--- config.mk ---
export PLATFORM = ihp-sg13g2
export DESIGN_NAME = lift_ctrl_n
export DESIGN_NICKNAME = d
export VERILOG_FILES = /design/src/rtl/lift_pkg.sv /design/src/rtl/lift_sched.sv /design/src/rtl/lift_ctrl_n.sv
export SDC_FILE = /design/constraint.sdc
export NUM_CORES = 1
export LEC_CHECK = 0
export BUFFER_PORTS_ARGS = -buffer_cell sg13g2_buf_4
export CELL_PAD_IN_SITES_DETAIL_PLACEMENT = 0
export CELL_PAD_IN_SITES_GLOBAL_PLACEMENT = 1
export CORE_AREA = 18 18 81 84
export CTS_CLUSTER_DIAMETER = 60
export DETAILED_ROUTE_END_ITERATION = 6
export DIE_AREA = 0 0 99 102
export GPL_TIMING_DRIVEN = 0
export PLACE_DENSITY = 0.93
export SLEW_MARGIN = 20
export SYNTH_ARGS = -nofsm -noshare
export SYNTH_HDL_FRONTEND = slang
export SYNTH_SLANG_ARGS = --single-unit
--- constraint.sdc ---
create_clock -name clk -period 1.59 [get_ports clk]
set_input_delay 0.159 -clock clk [delete_from_list [all_inputs] [get_ports clk]]
set_output_delay 0.159 -clock clk [all_outputs]
set_load 0.005 [all_outputs]
--- src/rtl/lift_pkg.sv ---
// Shared types and helpers for the N-floor lift controller.
package lift_pkg;

    // Controller modes.
    typedef enum logic [1:0] {
        StIdle = 2'd0,
        StMove = 2'd1,
        StDoor = 2'd2
    } lift_state_e;

    // Bits needed to hold a value in 0..n-1, never less than one bit.
    function automatic int unsigned lift_width(input int unsigned n);
        return (n <= 2) ? 1 : $clog2(n);
    endfunction

endpackage

--- src/rtl/lift_sched.sv ---
// SCAN scheduler: from the latched requests, the current floor and the
// current direction, decide whether to open here, move, and which way.
module lift_sched
    import lift_pkg::*;
#(
    parameter int unsigned FLOORS = 4
) (
    input  logic [FLOORS-1:0]             pending_i,
    input  logic [lift_width(FLOORS)-1:0] floor_i,
    input  logic                          dir_up_i,
    output logic                          serve_o,
    output logic                          move_o,
    output logic                          up_o
);

    localparam int unsigned FloorW = lift_width(FLOORS);

    logic any_above;
    logic any_below;

    // Classify every pending floor as above or below the car.
    always_comb begin
        any_above = 1'b0;
        any_below = 1'b0;
        for (int unsigned i = 0; i < FLOORS; i++) begin
            if (pending_i[i]) begin
                if (FloorW'(i) > floor_i) any_above = 1'b1;
                if (FloorW'(i) < floor_i) any_below = 1'b1;
            end
        end
    end

    // Keep going up while work lies ahead, reverse only when nothing is ahead.
    always_comb begin
        serve_o = pending_i[floor_i];
        move_o  = 1'b0;
        up_o    = dir_up_i;
        if (!serve_o) begin
            if (any_above && (dir_up_i || !any_below)) begin
                move_o = 1'b1;
                up_o   = 1'b1;
            end else if (any_below) begin
                move_o = 1'b1;
                up_o   = 1'b0;
            end
        end
    end

endmodule

--- src/rtl/lift_ctrl_n.sv ---
// N-floor lift controller: request latch, SCAN direction, timed travel and
// timed door cycle. Define LIFT_DOOR_HOLD_EN to add the door_hold input.
module lift_ctrl_n
    import lift_pkg::*;
#(
    parameter int unsigned FLOORS      = 4,
    parameter int unsigned MOVE_CYCLES = 4,
    parameter int unsigned DOOR_CYCLES = 3
) (
    input  logic                          clk,
    input  logic                          reset,
    input  logic [FLOORS-1:0]             req,
`ifdef LIFT_DOOR_HOLD_EN
    input  logic                          door_hold,
`endif
    output logic [FLOORS-1:0]             at_floor,
    output logic [lift_width(FLOORS)-1:0] floor_idx,
    output logic [FLOORS-1:0]             pending,
    output logic                          moving,
    output logic                          dir_up,
    output logic                          door_open
);

    localparam int unsigned FloorW = lift_width(FLOORS);
    localparam int unsigned MoveW  = lift_width(MOVE_CYCLES);
    localparam int unsigned DoorW  = lift_width(DOOR_CYCLES);

    localparam logic [FloorW-1:0] FloorTop = FloorW'(FLOORS - 1);
    localparam logic [MoveW-1:0]  MoveLast = MoveW'(MOVE_CYCLES - 1);
    localparam logic [DoorW-1:0]  DoorLast = DoorW'(DOOR_CYCLES - 1);
    localparam logic [FLOORS-1:0] FloorOne = FLOORS'(1);

    lift_state_e       state_q, state_d;
    logic [FloorW-1:0] floor_q, floor_d;
    logic [FLOORS-1:0] pending_q, pending_d;
    logic [MoveW-1:0]  move_cnt_q, move_cnt_d;
    logic [DoorW-1:0]  door_cnt_q, door_cnt_d;
    logic              dir_up_q, dir_up_d;
    logic              moving_q, door_open_q;

    logic [FloorW-1:0] step_floor;
    logic [FLOORS-1:0] req_eff;
    logic [FLOORS-1:0] clr;
    logic              hold;
    logic              sched_serve, sched_move, sched_up;

`ifdef LIFT_DOOR_HOLD_EN
    assign hold = door_hold;
`else
    assign hold = 1'b0;
`endif

    lift_sched #(
        .FLOORS (FLOORS)
    ) u_sched (
        .pending_i (pending_q),
        .floor_i   (floor_q),
        .dir_up_i  (dir_up_q),
        .serve_o   (sched_serve),
        .move_o    (sched_move),
        .up_o      (sched_up)
    );

    // Floor reached at the end of the current travel step; saturates at the ends.
    always_comb begin
        step_floor = floor_q;
        if (dir_up_q && (floor_q != FloorTop)) begin
            step_floor = floor_q + FloorW'(1);
        end else if (!dir_up_q && (floor_q != '0)) begin
            step_floor = floor_q - FloorW'(1);
        end
    end

    // Next-state logic for the FSM, counters and request latch.
    always_comb begin
        state_d    = state_q;
        floor_d    = floor_q;
        dir_up_d   = dir_up_q;
        move_cnt_d = move_cnt_q;
        door_cnt_d = door_cnt_q;
        req_eff    = req;
        clr        = '0;

        unique case (state_q)
            StIdle: begin
                if (sched_serve) begin
                    state_d    = StDoor;
                    door_cnt_d = '0;
                    clr        = FloorOne << floor_q;
                end else if (sched_move) begin
                    state_d    = StMove;
                    move_cnt_d = '0;
                    dir_up_d   = sched_up;
                end
            end
            StMove: begin
                if (move_cnt_q == MoveLast) begin
                    move_cnt_d = '0;
                    floor_d    = step_floor;
                    if (pending_q[step_floor]) begin
                        state_d    = StDoor;
                        door_cnt_d = '0;
                        clr        = FloorOne << step_floor;
                    end
                end else begin
                    move_cnt_d = move_cnt_q + MoveW'(1);
                end
            end
            StDoor: begin
                // A call for the floor we are standing at only keeps the door open.
                req_eff[floor_q] = 1'b0;
                if (req[floor_q] || hold) begin
                    door_cnt_d = '0;
                end else if (door_cnt_q == DoorLast) begin
                    door_cnt_d = '0;
                    if (sched_serve) begin
                        clr = FloorOne << floor_q;
                    end else if (sched_move) begin
                        state_d    = StMove;
                        move_cnt_d = '0;
                        dir_up_d   = sched_up;
                    end else begin
                        state_d = StIdle;
                    end
                end else begin
                    door_cnt_d = door_cnt_q + DoorW'(1);
                end
            end
            default: state_d = StIdle;
        endcase

        // Serving a floor wins over a new request for it on the same edge.
        pending_d = (pending_q | req_eff) & ~clr;
    end

    // All state, including the registered status outputs.
    always_ff @(posedge clk or posedge reset) begin
        if (reset) begin
            state_q     <= StIdle;
            floor_q     <= '0;
            pending_q   <= '0;
            move_cnt_q  <= '0;
            door_cnt_q  <= '0;
            dir_up_q    <= 1'b1;
            moving_q    <= 1'b0;
            door_open_q <= 1'b0;
        end else begin
            state_q     <= state_d;
            floor_q     <= floor_d;
            pending_q   <= pending_d;
            move_cnt_q  <= move_cnt_d;
            door_cnt_q  <= door_cnt_d;
            dir_up_q    <= dir_up_d;
            moving_q    <= (state_d == StMove);
            door_open_q <= (state_d == StDoor);
        end
    end

    assign at_floor  = FloorOne << floor_q;
    assign floor_idx = floor_q;
    assign pending   = pending_q;
    assign moving    = moving_q;
    assign dir_up    = dir_up_q;
    assign door_open = door_open_q;

endmodule

---- Word-level counts from Yosys, hierarchy flattened ----
Cells that the tools add are included.
operators by class
  $add $sub $neg .......................... 4
  magnitude comparators ................... 9
  eq/ne operators ......................... 12
  shifts and indexed selects .............. 2
  multiplexer cells ....................... 60
  bitwise operators ....................... 5
  reductions and logical operators ........ 15
operators by type and width
  operator             count
  $mux 2               19
  $mux 1               26
  $mux 4               6
  $pmux 2 s3           3
  $ne 2x2->1 const B   6
  $pmux 4 s3           1
  $and 4x4->4          2
  $eq 2x2->1 const B   4
  $not 4->4            2
  $shl 1x2->4 const A  2
  $add 2x1->2 const B  3
  $bmux 1 s2           3
  $lt 2x3->1 const B   2
  $reduce_and 3->1     2
  $eq 2x1->1 const B   2
  $gt 2x2->1 const A   2
  $logic_and 1x1->1    4
  $lt 1x2->1 const A   2
  $or 4x4->4           1
  $reduce_and 4->1     1
  $reduce_bool 2->1    2
  $reduce_bool 3->1    1
  $demux 1 s2          1
  $ge 2x1->1 const B   1
  8 further kinds      9
word-level totals
  bits in registers ....................... 15
  input port bits ......................... 6

---- Logic depth before layout (Yosys ltp) ----
  depth after elaboration ................. 18
  gate-level depth with buffers ........... 7
  gate-level depth less buffers ........... 5

---- Cells and area by module ----
Synthesis repeated with hierarchy kept, for this count alone.
unflattened totals
  cell total of the unflattened synthesis .. 105
  area, all modules ....................... 1562.0 um^2
by module, submodules not included
  module       times used  cells an instance  area an instance (um^2)  seq. area each (um^2)
  lift_ctrl_n  1           91                 1409.7                   636.9
  lift_sched   1           14                 152.4                    0.0

---- Worst setup path after synthesis ----
OpenSTA, ideal clock, no wires.
  kind .................................... reg-to-reg
  start point ............................. register floor_q[1] (netlist: floor_idx[1])
  end point ............................... register dir_up_q (netlist: dir_up)
  data arrival time ....................... 0.937 ns
  data required time ...................... 1.474 ns
  slack ................................... 0.536 ns
  cell stages (with the launch flop) ...... 7
  buffers on the path ..................... 1
  clock period less this slack ............ 1.054 ns
  cell sequence ........................... dfrbpq_1 buf_8 mux2_1 nor4_2 nor3_2 nor4_1 or4_1
between the ends
  longest elaborated chain between the ends .. 17
  elaborated cells between the ends (all ways) .. 37
  those cells by class .................... 6 x order compare; 1 x eq/ne; 26 x mux; 4 x reduce/logical
ends and longest elaborated chain
  element                 RTL line                               text
  from (decl)             lift_ctrl_n.sv:34                      logic [FloorW-1:0] floor_q, floor_d;
  from (signal assigned)  lift_ctrl_n.sv:149                     floor_q <= floor_d;
  $lt 1x2->1              lift_sched.sv:28                       if (FloorW'(i) < floor_i) any_below = 1'b1;
  $mux 1                  lift_sched.sv:28
  $mux 1                  lift_sched.sv:26                       if (pending_i[i]) begin
  $mux 1                  lift_sched.sv:28
  $mux 1                  lift_sched.sv:26
  $mux 1                  lift_sched.sv:28
  $mux 1                  lift_sched.sv:26
  $logic_not 1->1         lift_sched.sv:39                       if (any_above && (dir_up_i || !any_below)) begin
  $logic_or 1x1->1        lift_sched.sv:39
  $logic_and 1x1->1       lift_sched.sv:39
  $mux 1                  lift_sched.sv:39
  $mux 1                  lift_sched.sv:38                       if (!serve_o) begin
  $mux 1                  lift_ctrl_n.sv:90, lift_ctrl_n.sv:118
  $mux 1                  lift_ctrl_n.sv:116                     if (sched_serve) begin
  $mux 1                  lift_ctrl_n.sv:114                     end else if (door_cnt_q == DoorLast) begin
  $mux 1                  lift_ctrl_n.sv:112                     if (req[floor_q] || hold) begin
  $pmux 1 s2              lift_ctrl_n.sv:84                      unique case (state_q)
  to (signal assigned)    lift_ctrl_n.sv:153                     dir_up_q <= dir_up_d;
  to (decl)               lift_ctrl_n.sv:38                      logic dir_up_q, dir_up_d;
Parallel ways exist; a longest one is shown, timed or not. The select of a mux whose other input is x is not followed.
A chain may end at the register's enable or synchronous reset.

---- Final worst setup path ----
  start point ............................. register floor_q[1] (netlist: floor_idx[1])
  end point ............................... register door_cnt_q[0]
between the ends
  longest elaborated chain between the ends .. 8
  elaborated cells between the ends (all ways) .. 19
  those cells by class .................... 2 x add/sub; 3 x eq/ne; 10 x mux; 4 x reduce/logical
ends and longest elaborated chain
  element                                                              RTL line            text
  parallel branches: the longest is 8 deep, another holds $sub 2x1->2  n/a
  to (signal assigned)                                                 lift_ctrl_n.sv:152  door_cnt_q <= door_cnt_d;
  to (decl)                                                            lift_ctrl_n.sv:37   logic [DoorW-1:0] door_cnt_q, door_cnt_d;
Several ways; the timed one is not identified. The select of a mux whose other input is x is not followed.

==> implementation parameters <==
Parameter                              Value

Cells and area
  Number of diodes added for antenna fixing ... 0
  Share of post-route cells with drive strength above 1 ... 20.3%
  Layout-stage area growth over the synthesis result ... 20.5%
  Top library cells by usage in the layout, fill and taps aside ... 18 x sg13g2_buf_4, 13 x sg13g2_nor2_1, 13 x sg13g2_dfrbpq_1, 10 x sg13g2_inv_1, 10 x sg13g2_a21oi_1
  Nets ... 155
  Utilization after layout ... 52.2%
  Final design instance area without fill ... 0.00209 mm²
  Filler instances ... 252
  Most common cell after layout, fill and taps aside ... sg13g2_buf_4

Clock tree
  CTS tree ... built
  Number of buffers created by CTS ... 3
  Number of post-CTS setup repair buffers ... 0
  Clock slew seen by the registers of the worst setup and hold paths ... 0.08 ns
  H-Tree Depth ... 1
  Longest Clk Path Bufs ... 2
  CTS Root Cell ... sg13g2_buf_2
  Clock latency at the later pin of the worst-skew pair ... 0.18 ns
  Sinks on the clock net ... 13

Floorplan
  Top-level port count ... 19
  Area of the core ... 0.00401 mm²
  Placement row count ... 17
  Die Y-Extent ... 102 µm
  Number of tap cells inserted ... 0
  Horizontal die dimension ... 99 µm
  Initial core utilization ... 43.3%
  Die Area ... 0.0101 mm²

Critical path
  Top fanout value on the critical path ... 8
  Crit end category ... register
  Register-to-Register Path Depth ... 7
  Endpoint of the lowest-slack register-to-register path ... door_cnt_q[0]
  Register-to-register setup slack ... 0.18 ns
  Sequence of cells on the critical path ... buf_8 -> buf_2 -> xnor2_1 -> o21ai_1 -> a21o_1 -> a22oi_1 -> mux2_1
  Stage delay of the slowest cell on the critical path ... 0.23 ns
  Slowest cell on the critical path ... sg13g2_dfrbpq_1
  Critical setup path kind ... register to register
  Critical path required time ... 1.66 ns
  Critical path startpoint category ... register
  Start of the worst register-to-register path ... floor_idx[1]
  Combined buffer and inverter count along the critical path ... 2
  Arrival time at the worst endpoint ... 1.47 ns
  CP Launch Point ... floor_idx[1]
  Cell family with the largest share of critical-path delay ... compound AO/OA/AOI/OAI gates

Detailed routing
  Number of violations reported at the end of detailed-routing iteration 0 ... 61
  Remaining antenna violation count after routing ... 0
  Residual DRC ... 0
  Count of TritonRoute iterations in the first routing pass ... 4
  Vias/cell ... 6.18
  Aggregate routed wire length ... 3.78 mm
  Via count ... 915
  Wirelength per Cell ... 25.6 µm

Synth
  Distinct cells, synth ... 28
  Top cell type by total area after synthesis ... sg13g2_dfrbpq_1
  Sequential-to-total area share from yosys stat ... 36.7%
  Synthesized Nets ... 124
  Main combinational cell family by area after synthesis ... simple AND/OR/NAND/NOR gates
  Post-synthesis register bit count ... 13
  Post-synthesis xor/xnor area fraction ... 2.51%
  Primary flip-flop cell chosen by synthesis mapping ... sg13g2_dfrbpq_1
  Instance count of the mapped netlist ... 118
  Synth Area per Inst ... 14.7 µm²
  Compound-cell area share of the yosys netlist ... 17.8%
  Area share of the largest cell type after synthesis ... 36.7%
  Mux share of post-synthesis cell area ... 8.57%
  Count of warnings emitted by yosys ... 1
  Cells taking the most area after synthesis ... sg13g2_dfrbpq_1 37%, sg13g2_nor2_1 5.4%, sg13g2_a21oi_1 5.2%, sg13g2_o21ai_1 4.7%, sg13g2_mux4_1 4.4%
  Simple-gate share of the synthesized area ... 28.8%
  Cell area after synthesis ... 0.00174 mm²

Worst hold path
  Count of cells along the worst hold path ... 3
  Critical hold path startpoint ... req[0]
  Type of the worst min-delay path ... primary input to register
  Worst hold path endpoint ... pending[0]

Timing
  Headroom to the max-slew limit ... 90.0%
  Max Clock Skew ... 0.00548 ns
  Total count of max-transition violations in the final report ... 0
  Aggregate negative setup slack ... 0 ns
  Pins over their fanout limit ... 0
  Top achievable clock speed ... 711 MHz
  Fraction of the cycle the final worst path needs ... 88.5%
  Slew of the pin with the lowest slew margin ... 0.251 ns
  Final Critical Period ... 1.41 ns
  Final setup slack of the worst path ... 0.183 ns
  RSZ-0062 raised after global routing ... false
  Finish-stage setup viols ... 0
  Number of hold violations in the final report ... 0

Place
  Pre-CTS WS ... 0.115 ns
  DPL Wire Length ... 3.02 mm
  Last weighted congestion value of the routability-driven placer ... 0.459
  Port bufs ... 18
  Post-detailed-placement cell area ... 0.00206 mm²

Power and ir drop
  Power per cell area ... 668 mW/mm²
  Maximum VDD drop ... 5.14 mV
  Leakage component of the power ... 0.128 µW

Global routing
  Overall routing resource usage ... 5.67%
  Largest net degree at the start of global routing ... 9
  Overflow left after global routing ... 0
  Global-route wire length before repair ... 6.32 mm
  Initial antenna violation count ... 0
  Number of global-route vias before repair ... 957

Job
  Max_cap viols ... 0

Outcome
  Status ... finished, final reports clean
synth_stat cells (all sizes together) (4+ instances only):
master,n
a21oi,10
a21o,5
a22oi,4
nor4,4
dfrbpq,13
o21ai,9
inv,9
nor2,13
nand2b,4
nor3,8
buf,4
mux2,4
nand2,9
and2,4
power by group:
group / total (µW) / switching, µW / internal (µW)
Sequential: 647 / 77.7 / 569
Clock: 111 / 71.0 / 40.0
Combinational: 641 / 325 / 316
per-layer routing:
layer | track usage (%) | vias to the layer above | wire length (µm)
Metal5 | 0 | - | 0
Metal4 | 0 | 0 | 62
Metal3 | 7.88 | 12 | 1500
Metal2 | 15.6 | 410 | 2220
Metal1 | - | 493 | -
sequential cells by signal, summed over array words and instances, names as in the netlist:
signal,flops
dir_up,1
door_cnt_q,2
state_q,1
floor_idx,2
door_open,1
pending,4
move_cnt_q,2
tightest hold or removal path, delay by kind of cell:
family / cells / cell delay, ns
buf+inv: 1 / 0.06
compound gates: 2 / 0.11
logic make-up after synthesis:
group	Yosys count
AOI/OAI and AO/OA	30
xor gates and xnor gates	3
buffers and inverters	13
DFF	13
muxes	6
and+or+nand+nor	53
cell type report:
class	instances	area (µm²)	share of cell area, %
plain buffers	4	49.0	2.34
flip-flops and latches	13	637	30.4
inverters	9	49.0	2.34
clock inverters	1	5.44	0.260
clock buffers	3	27.2	1.30
repair buffers	26	323	15.4
multi-input cells	92	1000	47.9
per-stage QoR:
step | hold slack [ns] | cells | power [µW]
floorplan | 0.278 | 118 | 1050
global placement | 0.314 | 136 | 1250
detailed placement | 0.326 | 144 | 1290
CTS | 0.164 | 148 | 1400
global route | 0.151 | 148 | 1500
finish | 0.166 | 148 | 1400
worst max-delay path by stage:
stage                         end  slack, ns  cells after the start
floorplan                  dir_up       0.54                      6
global placement    door_cnt_q[1]       0.43                      6
detailed placement  door_cnt_q[0]       0.12                      7
CTS                   at_floor[2]       0.02                      7
global route        door_cnt_q[0]       0.07                      7
finish              door_cnt_q[0]       0.18                      7
repair_timing:
action	in CTS	in global routing
setup endpoints to repair	0	6
resized for setup	0	2
hold buffers	0	0
endpoints found under the hold margin	0	0
(Power assumes the default switching activity.)
